===== src/rtl/ifu.sv =====
// Instruction fetch unit: program counter, instruction register and next-PC
// selection for the multi-cycle MIPS core, with a sticky illegal-target fault.
module ifu #(
    parameter logic [31:0] PC_RESET = 32'h0000_3000,
    parameter logic [31:0] IM_BASE  = 32'h0000_3000,
    parameter int unsigned IM_BYTES = 4096
) (
    input  logic        clk,
    input  logic        rst_n,
    input  logic        pc_wr,
    input  logic        ir_wr,
    input  logic [1:0]  npc_sel,
    input  logic        br_cond,
    input  logic [31:0] rs_data,
    input  logic [31:0] inst_in,
    output logic [31:0] pc,
    output logic [31:0] ir,
    output logic [31:0] fetch_pc,
    output logic        fetch_fault
);

    localparam logic [1:0] SEL_SEQ = 2'b00;
    localparam logic [1:0] SEL_BR  = 2'b01;
    localparam logic [1:0] SEL_J   = 2'b10;
    localparam logic [1:0] SEL_JR  = 2'b11;

    localparam logic [32:0] IM_LIMIT = {1'b0, IM_BASE} + 33'(IM_BYTES);

    logic [31:0]        pc_q, pc_d;
    logic [31:0]        ir_q, ir_d;
    logic [31:0]        fpc_q, fpc_d;
    logic               flt_q, flt_d;
    logic [31:0]        npc;
    logic signed [31:0] br_off;

    // Word-aligned and inside the instruction-memory window (unsigned, no wrap).
    function automatic logic target_ok(input logic [31:0] addr);
        logic [32:0] a;
        a = {1'b0, addr};
        return (addr[1:0] == 2'b00) && (a >= {1'b0, IM_BASE}) && (a < IM_LIMIT);
    endfunction

    always_comb begin
        br_off = {{14{ir_q[15]}}, ir_q[15:0], 2'b00};
        npc    = pc_q + 32'd4;
        unique case (npc_sel)
            SEL_SEQ: npc = pc_q + 32'd4;
            SEL_BR:  npc = pc_q + br_off;
            SEL_J:   npc = {pc_q[31:28], ir_q[25:0], 2'b00};
            SEL_JR:  npc = rs_data;
            default: npc = pc_q + 32'd4;
        endcase
    end

    always_comb begin
        pc_d  = pc_q;
        ir_d  = ir_q;
        fpc_d = fpc_q;
        flt_d = flt_q;
        if (!flt_q) begin
            // Capture uses the pre-update pc even when pc_wr is also set.
            if (ir_wr) begin
                ir_d  = inst_in;
                fpc_d = pc_q;
            end
            if (pc_wr && !(npc_sel == SEL_BR && !br_cond)) begin
                if (target_ok(npc)) begin
                    pc_d = npc;
                end else begin
                    flt_d = 1'b1;
                end
            end
        end
    end

    always_ff @(posedge clk) begin
        if (!rst_n) begin
            pc_q  <= PC_RESET;
            ir_q  <= 32'h0;
            fpc_q <= PC_RESET;
            flt_q <= 1'b0;
        end else begin
            pc_q  <= pc_d;
            ir_q  <= ir_d;
            fpc_q <= fpc_d;
            flt_q <= flt_d;
        end
    end

    assign pc          = pc_q;
    assign ir          = ir_q;
    assign fetch_pc    = fpc_q;
    assign fetch_fault = flt_q;

endmodule

===== config.mk =====
export PLATFORM = ihp-sg13g2
export DESIGN_NAME = ifu
export DESIGN_NICKNAME = d
export VERILOG_FILES = /design/src/rtl/ifu.sv
export SDC_FILE = /design/constraint.sdc
export NUM_CORES = 1
export LEC_CHECK = 0
export ABC_AREA = 1
export BUFFER_PORTS_ARGS = -buffer_cell sg13g2_buf_2
export CAP_MARGIN = 20
export CORE_MARGIN = 24
export CORE_UTILIZATION = 30
export DETAILED_ROUTE_END_ITERATION = 10
export PLACE_DENSITY = 0.59
export SYNTH_ARGS = -nofsm -noshare
export SYNTH_HDL_FRONTEND = slang
export SYNTH_SLANG_ARGS = --single-unit

===== constraint.sdc =====
create_clock -name clk -period 3 [get_ports clk]
set_input_delay 0.3 -clock clk [delete_from_list [all_inputs] [get_ports clk]]
set_output_delay 0.3 -clock clk [all_outputs]
set_load 0.05 [all_outputs]

===== ihp-sg13g2_excerpts/config.mk =====
# Some lines of ihp-sg13g2/config.mk
# The design's config.mk overrides what is set with ?=.
export DONT_USE_CELLS += \
sg13g2_lgcp_1 \
sg13g2_sighold \
sg13g2_slgcp_1 \
sg13g2_dfrbp_2
export MIN_ROUTING_LAYER    ?= Metal2
export MAX_ROUTING_LAYER    ?= Metal5

===== ihp-sg13g2_excerpts/tech.lef =====
# Some lines of ihp-sg13g2/lef/sg13g2_tech.lef
LAYER Metal1
  TYPE ROUTING ;
  DIRECTION HORIZONTAL ;
  PITCH 0.42 ;
  WIDTH 0.16 ;
END Metal1
LAYER Metal2
  TYPE ROUTING ;
  DIRECTION VERTICAL ;
  PITCH 0.48 ;
  WIDTH 0.20 ;
END Metal2
LAYER Metal3
  TYPE ROUTING ;
  DIRECTION HORIZONTAL ;
  PITCH 0.42 ;
  WIDTH 0.20 ;
END Metal3
LAYER Metal4
  TYPE ROUTING ;
  DIRECTION VERTICAL ;
  PITCH 0.48 ;
  WIDTH 0.20 ;
END Metal4
LAYER Metal5
  TYPE ROUTING ;
  DIRECTION HORIZONTAL ;
  PITCH 0.42 ;
  WIDTH 0.20 ;
END Metal5
# Some lines of ihp-sg13g2/lef/sg13g2_stdcell.lef
SITE CoreSite
  CLASS CORE ;
  SIZE 0.48 BY 3.78 ;
END CoreSite

===== ihp-sg13g2_excerpts/setRC.tcl =====
# Some lines of ihp-sg13g2/setRC.tcl
# Resistance in kohm and capacitance in pF, per um of wire. Final timing uses extracted values instead.
set_layer_rc -layer Metal2 -resistance 2.53519E-03 -capacitance 1.69121E-04
set_layer_rc -layer Metal3 -resistance 1.54329E-03 -capacitance 1.82832E-04
set_layer_rc -layer Metal4 -resistance 6.31424E-04 -capacitance 1.66454E-04
set_layer_rc -layer Metal5 -resistance 6.84051E-04 -capacitance 8.57431E-05
set_wire_rc -signal -resistance 2.07259E-03 -capacitance 1.73072E-04
set_wire_rc -clock -resistance 2.48603E-03 -capacitance 1.44812E-04

===== ihp-sg13g2_excerpts/cells.lib =====
/* Excerpt of the cell library that the flow read, with its values unchanged. Cells: for some kinds
   of gate, the type with the most total area after synthesis (run 1). Some cells of the worst setup
   path after synthesis (run 1) are included. Some of that path's arcs have their delay table, with
   only the index points near the path's slews and loads. Everything else is left out. */
/* ihp-sg13g2/lib/sg13g2_stdcell_typ_1p20V_25C.lib */
library (sg13g2_stdcell_typ_1p20V_25C) {
  delay_model : table_lookup;
  capacitive_load_unit (1,pf);
  leakage_power_unit : "1pW";
  time_unit : "1ns";
  voltage_unit : "1V";
  nom_temperature : 25;
  nom_voltage : 1.2;
  operating_conditions (sg13g2_stdcell_typ_1p20V_25C) {
    process : 1;
    temperature : 25;
    voltage : 1.2;
  }
  lu_table_template (TIMING_DELAY_7x7ds1) {
    variable_1 : input_net_transition;
    variable_2 : total_output_net_capacitance;
  }
  cell (sg13g2_a21oi_1) {
    area : 9.072;
    cell_leakage_power : 114.477;
    pin (Y) {
      direction : "output";
      function : "!((A1*A2)+B1)";
    }
    pin (A1) {
      direction : "input";
      capacitance : 0.00301392;
    }
    pin (A2) {
      direction : "input";
      capacitance : 0.00304949;
    }
    pin (B1) {
      direction : "input";
      capacitance : 0.00287829;
    }
  }
  cell (sg13g2_buf_4) {
    area : 14.5152;
    pin (X) {
      direction : "output";
      function : "A";
      timing () {
        related_pin : "A";
        timing_sense : positive_unate;
        timing_type : combinational;
        cell_fall (TIMING_DELAY_7x7ds1) {
          index_1 ("0.0966, 0.174");
          index_2 ("0.001, 0.0936");
          values ( \
            "0.0998451, 0.165055", \
            "0.124525, 0.191821" \
          );
        }
      }
    }
    pin (A) {
      direction : "input";
      capacitance : 0.00370215;
    }
  }
  cell (sg13g2_dfrbpq_1) {
    area : 48.9888;
    cell_leakage_power : 510.516;
    pin (Q) {
      direction : "output";
      function : "IQ";
    }
    pin (CLK) {
      direction : "input";
      capacitance : 0.00276968;
    }
    pin (D) {
      direction : "input";
      capacitance : 0.00141962;
    }
    pin (RESET_B) {
      direction : "input";
      capacitance : 0.00508666;
    }
    ff (IQ,IQN) {
      clear : "RESET_B'";
      clocked_on : "CLK";
      next_state : "D";
    }
  }
  cell (sg13g2_nand2_1) {
    area : 7.2576;
    cell_leakage_power : 81.2456;
    pin (Y) {
      direction : "output";
      function : "!(A*B)";
    }
    pin (A) {
      direction : "input";
      capacitance : 0.00288593;
    }
    pin (B) {
      direction : "input";
      capacitance : 0.00297812;
    }
  }
  cell (sg13g2_nand3_1) {
    area : 9.072;
    pin (Y) {
      direction : "output";
      function : "!(A*B*C)";
      timing () {
        related_pin : "A";
        timing_sense : negative_unate;
        timing_type : combinational;
        cell_fall (TIMING_DELAY_7x7ds1) {
          index_1 ("0.0186, 0.0966");
          index_2 ("0.001, 0.0234");
          values ( \
            "0.0439296, 0.180243", \
            "0.0694206, 0.217081" \
          );
        }
      }
    }
    pin (A) {
      direction : "input";
      capacitance : 0.00287977;
    }
    pin (B) {
      direction : "input";
      capacitance : 0.00300949;
    }
    pin (C) {
      direction : "input";
      capacitance : 0.00297917;
    }
  }
  cell (sg13g2_nand4_1) {
    area : 10.8864;
    pin (Y) {
      direction : "output";
      function : "!(A*B*C*D)";
      timing () {
        related_pin : "C";
        timing_sense : negative_unate;
        timing_type : combinational;
        cell_fall (TIMING_DELAY_7x7ds1) {
          index_1 ("0.0186, 0.0966, 0.174");
          index_2 ("0.001, 0.0234");
          values ( \
            "0.0791897, 0.257114", \
            "0.10484, 0.287102", \
            "0.122763, 0.31317" \
          );
        }
      }
    }
    pin (A) {
      direction : "input";
      capacitance : 0.00287103;
    }
    pin (B) {
      direction : "input";
      capacitance : 0.00301034;
    }
    pin (C) {
      direction : "input";
      capacitance : 0.00302907;
    }
    pin (D) {
      direction : "input";
      capacitance : 0.00299934;
    }
  }
  cell (sg13g2_nor2b_1) {
    area : 9.072;
    pin (Y) {
      direction : "output";
      function : "!(A+!B_N)";
      timing () {
        related_pin : "B_N";
        timing_sense : positive_unate;
        timing_type : combinational;
        cell_fall (TIMING_DELAY_7x7ds1) {
          index_1 ("0.0186, 0.0966");
          index_2 ("0.001, 0.0234, 0.039");
          values ( \
            "0.0589287, 0.112919, 0.147915", \
            "0.0923238, 0.147495, 0.182569" \
          );
        }
      }
    }
    pin (A) {
      direction : "input";
      capacitance : 0.00292348;
    }
    pin (B_N) {
      direction : "input";
      capacitance : 0.00226593;
    }
  }
  cell (sg13g2_nor2b_2) {
    area : 12.7008;
    pin (Y) {
      direction : "output";
      function : "!(A+!B_N)";
      timing () {
        related_pin : "A";
        timing_sense : negative_unate;
        timing_type : combinational;
        cell_fall (TIMING_DELAY_7x7ds1) {
          index_1 ("0.0186, 0.0966");
          index_2 ("0.001, 0.0468");
          values ( \
            "0.0200522, 0.0762119", \
            "0.0392955, 0.122412" \
          );
        }
      }
    }
    pin (A) {
      direction : "input";
      capacitance : 0.00567165;
    }
    pin (B_N) {
      direction : "input";
      capacitance : 0.00268047;
    }
  }
  cell (sg13g2_o21ai_1) {
    area : 9.072;
    cell_leakage_power : 126.64;
    pin (Y) {
      direction : "output";
      function : "!((A1+A2)*B1)";
    }
    pin (A1) {
      direction : "input";
      capacitance : 0.00337155;
    }
    pin (A2) {
      direction : "input";
      capacitance : 0.0033406;
    }
    pin (B1) {
      direction : "input";
      capacitance : 0.00320963;
    }
  }
  cell (sg13g2_xnor2_1) {
    area : 14.5152;
    pin (Y) {
      direction : "output";
      function : "!(A^B)";
      timing () {
        related_pin : "B";
        timing_sense : non_unate;
        timing_type : combinational;
        cell_rise (TIMING_DELAY_7x7ds1) {
          index_1 ("0.0186, 0.0966");
          index_2 ("0.001, 0.0234, 0.039");
          values ( \
            "0.04714, 0.18021, 0.270233", \
            "0.0754391, 0.216223, 0.306536" \
          );
        }
      }
    }
    pin (A) {
      direction : "input";
      capacitance : 0.00562179;
    }
    pin (B) {
      direction : "input";
      capacitance : 0.00508831;
    }
  }
}

======== The excerpt's cells in the synthesized netlist (run 1) ========
cells by type
  library cell                   number  area of all instances (µm²)
  dfrbpq_1                       97      4751.9
  o21ai_1                        87      789.3
  a21oi_1                        84      762.0
  nand2_1                        99      718.5
  nand3_1                        46      417.3
  xnor2_1                        19      275.8
  nor2b_1                        27      244.9
  nand4_1                        14      152.4
  nor2b_2                        5       63.5
  buf_4                          1       14.5
  types not in the excerpt (18)  315     2501.3
  total                          794     10691.5

======== Cell delays on the worst setup path before layout (run 1) ========
No wires, ideal clock.
launch
  path type ............................... input to register
  arrival at the input port ............... 0.3000 ns
arcs
  library cell       timing arc  edges         input slew (ns)  output load (pF)  cell delay (ns)  output arrival (ns)
  buf_8              A to X      fall to fall  0.0000           0.0360            0.0664           0.3664
  nor2_2             A to Y      fall to rise  0.0284           0.0143            0.0827           0.4491
  nand2_1            A to Y      rise to fall  0.0776           0.0051            0.0670           0.5161
  xnor2_1            B to Y      fall to rise  0.0684           0.0050            0.0898           0.6060
  nor2b_2            B_N to Y    rise to rise  0.0966           0.0088            0.1397           0.7457
  nor2b_2            A to Y      rise to fall  0.0619           0.0117            0.0473           0.7930
  nand2_2            A to Y      fall to rise  0.0371           0.0058            0.0324           0.8255
  nand3_1            A to Y      rise to fall  0.0439           0.0057            0.0815           0.9070
  nand2_1            A to Y      fall to rise  0.0796           0.0059            0.0569           0.9639
  nand3_1            A to Y      rise to fall  0.0459           0.0112            0.1169           1.0807
  nand2_2            A to Y      fall to rise  0.1212           0.0059            0.0523           1.1331
  nand3_1            A to Y      rise to fall  0.0415           0.0112            0.1152           1.2482
  [... 11 more ...]  -           -             -                -                 -                -
  nand2_2            A to Y      rise to fall  0.0673           0.0083            0.0590           2.1944
  nand2_2            A to Y      fall to rise  0.0456           0.0086            0.0392           2.2337
  nand2_2            A to Y      rise to fall  0.0455           0.0057            0.0460           2.2797
  nand2_1            A to Y      fall to rise  0.0349           0.0057            0.0415           2.3212
  nand2b_2           B to Y      rise to fall  0.0491           0.0022            0.0387           2.3599
  nor2b_1            B_N to Y    fall to fall  0.0260           0.0083            0.0798           2.4397
  nor2b_2            A to Y      fall to rise  0.0397           0.0031            0.0428           2.4826
  nand4_1            C to Y      rise to fall  0.0352           0.0120            0.1729           2.6554
  buf_4              A to X      fall to fall  0.1691           0.0444            0.1544           2.8099
  nand2_1            A to Y      fall to rise  0.0525           0.0057            0.0472           2.8571
  nand2_2            A to Y      rise to fall  0.0479           0.0055            0.0463           2.9034
  nor2b_2            A to Y      fall to rise  0.0360           0.0014            0.0366           2.9399
at the end point
  arrival ................................. 2.9399 ns
  required time ........................... 2.8819 ns
  path slack .............................. -0.0581 ns

==> results of run 1 <==
## where the power goes
group	switching [µW]	internal, µW
Sequential	28.5	1820
Clock	424	814
Combinational	280	125
## worst paths after layout
| kind | startpoint | end | slack [ns] | cells past startpoint |
|---|---|---|---|---|
| worst max-delay path | ir[1] | pc[5] | -0.30 | 37 |
| worst min-delay path | inst_in[16] | ir[16] | 0.20 | 3 |
| worst max register to register | ir[1] | pc[5] | -0.30 | 37 |
| worst min register to register | ir[26] | ir[26] | 0.29 | 2 |
## per-stage QoR
| step | util, % | std cells |
|---|---|---|
| after floorplan | - | 890 |
| after global placement | 38.8 | 1141 |
| after detailed placement | 38.8 | 1141 |
| after CTS | 43.7 | 1284 |
| after global routing | 44.1 | 1276 |
| final | 44.1 | 1276 |
## cells in the mapped netlist, types with 19 or more instances
cell and n:
inv_1 106, nand2_1 99, dfrbpq_1 97, o21ai_1 87, a21oi_1 84, nor2_1 55, nand3_1 46, nor3_1 38
buf_1 37, nor2b_1 27, a22oi_1 21, nand2_2 21, xnor2_1 19
## sequential cells by signal, summed over array words and instances (netlist names)
signal,cells
fetch_fault,1
fetch_pc,32
ir,32
pc,32
## area by class of cell
type | count | area, µm²
clock buffer | 17 | 749
clock inverter | 15 | 81.6
fill | 2251 | 19500
inverter | 107 | 597
multi-input combinational | 544 | 5160
sequential | 97 | 4750
tie | 97 | 704
timing repair buffer | 399 | 3350
## cells by family (layout without fill, tap and decap cells)
group,Yosys count,count (layout),synth area share [%]
simple gates,317,317,25.2
buf+inv,152,538,8.94
flops,97,97,44.4
xor+xnor,19,19,2.58
other cells,1,97,0.0679
compound gates,208,208,18.8
## worst max-delay path, delay by kind of cell (launching register included)
kind	cells	cell delay [ns]
flip-flops	1	0.18
AND/OR/NAND/NOR	6	0.64
buffers and inverters	27	1.96
AO/OA/AOI/OAI	4	0.39
## repair_timing
action,CTS,global route
pin swaps,13,17
resized for setup,13,41
endpoints found under the hold margin,0,0
setup buffers,111,8
endpoints found under the setup margin,30,33
## layer usage
metal,GRT usage (%),vias to the layer above
Metal3,12.3,253
Metal1,-,3579
Metal4,1.30,6
Metal2,18.7,3069
Metal5,0,-
==> impl_metrics.json, run 1 <==
{
  "outcome": "complete, but fails checks",
  "violations": "fanout limit, setup timing",
  "critical_path_arrival_ns": 3.48,
  "initial_core_util_pct": 30.6,
  "synth.ff_latch_count": 97,
  "metal4_length_um": 2470,
  "wl_metal3_um": 14400,
  "netlist.area_leader.share_pct": 44.4,
  "antenna_found_initial": 0,
  "p_per_area_mw_per_mm2": 227,
  "wl_metal2_um": 16500,
  "clock_latency_ns": 0.30,
  "drtIter0Drc": 396,
  "ant_nets": 0,
  "hp-class": "in2reg",
  "num_io_pins": 168,
  "path_clk_slew_ns": 0.03,
  "peakVddDrop_v": 0.00591,
  "synth_area_leader_cell": "dfrbpq_1",
  "critPathMaxFanout": 2,
  "yosys_warnings": 1,
  "place_area_mm2": 0.0136,
  "setup_violations": 33,
  "port_buffers": 167,
  "area_growth_pct": 44.0,
  "avgRoutedWirePerCell_um": 26.2,
  "path_class": "reg2reg",
  "dpl_worst_slack_ns": -0.462,
  "core_area_mm2": 0.0349,
  "ys_types": 28,
  "clock_skew_ns": 0.00511,
  "rsz0062_at_grt": "true",
  "grt_overflow": 0,
  "cts_buffer_depth": 2,
  "tightest_slew_ns": 0.301,
  "taps": 0,
  "critPathMostFrequentCell": "buf_1",
  "drc": 0,
  "rows": 49,
  "grt_max_degree": 17,
  "cts-hold-fix-buffers": 0,
  "final_common_cell": "buf_1",
  "finalMaxSlewViolations": 0,
  "postSynthCellCount": 794,
  "p_leak_uw": 1.29,
  "layout_common_cells": "buf_1, buf_2, inv_1",
  "gp_congestion": 0.531,
  "dieArea_mm2": 0.0561,
  "slew_headroom_pct": 88.0,
  "drt-vias-per-instance": 5.41,
  "min_period_ns": 3.30,
  "numClockSinks": 97,
  "tritoncts": "done",
  "nets": 1334,
  "dieHeight_um": 237,
  "drive_above_1_share_pct": 22.2,
  "cp.required_ns": 3.19,
  "yosys-top-cells-area": "dfrbpq_1, o21ai_1, a21oi_1, nand2_1, inv_1",
  "drtPass1Iterations": 5,
  "syn-cell-area_mm2": 0.0107,
  "diodes": 0,
  "syn_avg_cell_area_um2": 13.5,
  "worst_slack_ns": -0.296,
  "die_w_um": 237,
  "h-tree-depth": 4,
  "dr.max_layer_used": "Metal5",
  "maxCapViolCount": 0,
  "max_freq_ghz": 0.303,
  "wl_um": 33400,
  "critPathLaunchType": "flip-flop",
  "grt.total_usage_pct": 7.86,
  "whs_ns": 0.204,
  "finalCritPeriodShare_pct": 110,
  "endpoint_kind": "flip-flop",
  "grt_pass1_vias": 7021,
  "ys_seq_area_share_pct": 44.4,
  "cts_buffers": 17,
  "vias": 6907,
  "post-dp-hpwl_um": 25500,
  "fin_setup_tns_ns": -8.23,
  "hold_violations": 0,
  "slowest_delay_ns": 0.18,
  "ys.flop_type": "dfrbpq_1",
  "drv_fanout": 1,
  "finalPower_uw": 3490,
  "final_cell_area_mm2": 0.0154,
  "grt_pass1_wl_um": 48800,
  "cpMaxStageDelayCell": "dfrbpq_1",
  "cts-root-buf": "buf_8"
}
Power figures use the tool's default switching activity.
==> inputs of run 2 (changes only) <==
- ABC_AREA: 1 -> unset
- PLACE_DENSITY: 0.59 -> 0.57
- SKIP_LAST_GASP: unset -> 1
==> run 2 against run 1 <==
The run ends with fanout limit unresolved. Die area increased by 15%. Clock skew about the same. Largest power group unchanged. Total power is 2.0% lower. Synthesized cell count rose by 16%. Critical path depth decreased by 23.
==> impl_metrics.json, run 2 <==
{
  "outcome": "complete, but fails checks",
  "violations": "fanout limit",
  "core_area_mm2": 0.0411,
  "port_buffers": 167,
  "grt_overflow": 0,
  "taps": 0,
  "grt.total_usage_pct": 7.36,
  "wl_um": 36000,
  "p_leak_uw": 1.64,
  "tritoncts": "done",
  "synth.ff_latch_count": 97,
  "place_inst": 1204,
  "critPathMaxFanout": 8,
  "syn-cell-area_mm2": 0.0127,
  "drtPass1Iterations": 5,
  "cts_setup_buffers": 0,
  "hold_violations": 0,
  "netlist.area_leader.share_pct": 37.5,
  "die_w_um": 253,
  "hp-class": "in2reg",
  "numClockSinks": 97,
  "grt.busiest_layer": "Metal2",
  "cp_cell_sequence": "a22oi_1 -> nor2_1 -> nor4_2 -> or4_1 -> a21oi_2 -> o21ai_1 -> buf_1 -> a221oi_1 -> or4_1 -> a221oi_1 -> and4_1 -> buf_1 -> o21ai_1 -> a21oi_1",
  "fill_cells": 2710,
  "cts_buffer_depth": 2,
  "cts-hold-fix-buffers": 0,
  "postSynthCellCount": 921,
  "final_cell_area_mm2": 0.0157,
  "min_period_ns": 2.66,
  "post-dp-hpwl_um": 29500,
  "path_clk_slew_ns": 0.03,
  "peakVddDrop_v": 0.00405,
  "clock_skew_ns": 0.00535,
  "path_class": "reg2reg",
  "rows": 53,
  "grt_pass1_wl_um": 54100,
  "dieArea_mm2": 0.0642,
  "synthTopCellsByCount": "nand2_1, a21oi_1, dfrbpq_1",
  "vias": 7354,
  "grt_pass1_vias": 7621,
  "yosys_warnings": 1,
  "final_common_cell": "buf_2",
  "critPathTopFamily": "compound AO/OA/AOI/OAI gates",
  "drc": 0,
  "multi_input_area_mm2": 0.00691,
  "fin_setup_tns_ns": 0,
  "instances_no_fill": 1236,
  "ys_seq_area_share_pct": 37.5,
  "critical_path_arrival_ns": 2.84,
  "critPathLaunchType": "flip-flop",
  "syn_avg_cell_area_um2": 13.7,
  "grtUsagemetal3_pct": 13.3,
  "clock_latency_ns": 0.30,
  "area.sequential_mm2": 0.00475,
  "drive_above_1_share_pct": 16.3,
  "yosysMostFrequentCell": "nand2_1",
  "ys_types": 37,
  "tightest_slew_ns": 0.391,
  "slowest_delay_ns": 0.33,
  "layout_common_cells": "buf_2, nand2_1, buf_1",
  "drtIter0Drc": 373,
  "cp.required_ns": 3.17,
  "maxCapViolCount": 0,
  "num_io_pins": 168,
  "endpoint_kind": "flip-flop",
  "use_metal2_pct": 16.3,
  "place_area_mm2": 0.0149,
  "drt-vias-per-instance": 5.95,
  "area_growth_pct": 24.1,
  "rsz0062_at_grt": "false",
  "p_per_area_mw_per_mm2": 218,
  "finalCritPeriodShare_pct": 88.8,
  "gp_congestion": 0.579,
  "gr-usage-metal4_pct": 0.0737,
  "initial_core_util_pct": 30.8,
  "ys.flop_type": "dfrbpq_1",
  "synth_area_leader_cell": "dfrbpq_1",
  "nets": 1294,
  "ant_nets": 0,
  "path_buf_inv": 2,
  "dieHeight_um": 253,
  "antenna_found_initial": 0,
  "slew_headroom_pct": 84.4,
  "grt_max_degree": 17,
  "finalMaxSlewViolations": 0,
  "post_cts_resize_count": 0,
  "cpMaxStageDelayCell": "o21ai_1",
  "yosys-top-cells-area": "dfrbpq_1, a21oi_1, nand2_1, nand2b_1, o21ai_1",
  "diodes": 0,
  "h-tree-depth": 4,
  "cts-root-buf": "buf_8",
  "max_freq_ghz": 0.375,
  "avgRoutedWirePerCell_um": 29.1,
  "setup_violations": 0,
  "drv_fanout": 1,
  "cts_buffers": 17
}
-- run 2: kinds of logic after synthesis --
| group | Yosys count | share of synthesized area (%) |
|---|---|---|
| xor+xnor | 30 | 3.44 |
| buf+inv | 119 | 7.85 |
| other cells | 1 | 0.0573 |
| simple gates | 430 | 31.1 |
| mux | 14 | 2.01 |
| compound gates | 230 | 18.0 |
| flops | 97 | 37.5 |
-- run 2: cell type report --
class                      count  share of cell area (%)
sequential                    97                    30.2
multi-input combinational    704                    44.0
tie                           97                    4.48
clock buffer                  17                    4.77
inverter                      20                   0.693
timing repair buffer         286                    15.3
clock inverter                15                   0.520
-- run 2: per-layer routing --
layer   routed length [µm]  vias to the layer above
Metal5                  12                        -
Metal3               18000                      196
Metal2               16800                     3370
Metal4                1220                        2
Metal1                   -                     3786
-- run 2: metrics by stage --
step	hold slack [ns]	utilization [%]	power, µW	setup slack, ns
final	0.165	38.3	3420	0.336
after global routing	0.137	38.3	3550	0.122
after CTS	0.136	38.3	3460	0.368
after detailed placement	0.297	36.2	2190	0.142
after global placement	0.293	36.2	2190	0.129
after floorplan	0.406	-	2070	0.495
-- run 2: power by group --
| group | switching [µW] | internal, µW |
|---|---|---|
| clock | 434 | 814 |
| sequential | 28.2 | 1790 |
| combinational | 222 | 138 |
| total | 684 | 2740 |
-- run 2: worst register-to-register path: stages, from the launching register on --
cell and delay (ns):
dfrbpq_1 0.26, a22oi_1 0.15, nor2_1 0.10, nor4_2 0.20, or4_1 0.22, a21oi_2 0.13, o21ai_1 0.33, buf_1 0.15
a221oi_1 0.10, or4_1 0.18, a221oi_1 0.13, and4_1 0.25, buf_1 0.17, o21ai_1 0.10, a21oi_1 0.08
-- run 2: final timing paths --
| path | from | endpoint | slack, ns | cells after the start |
|---|---|---|---|---|
| max | ir[3] | pc[7] | 0.34 | 14 |
| min | inst_in[28] | ir[28] | 0.17 | 3 |
| max reg2reg | ir[3] | pc[7] | 0.34 | 14 |
| min reg2reg | fetch_pc[16] | fetch_pc[16] | 0.30 | 2 |
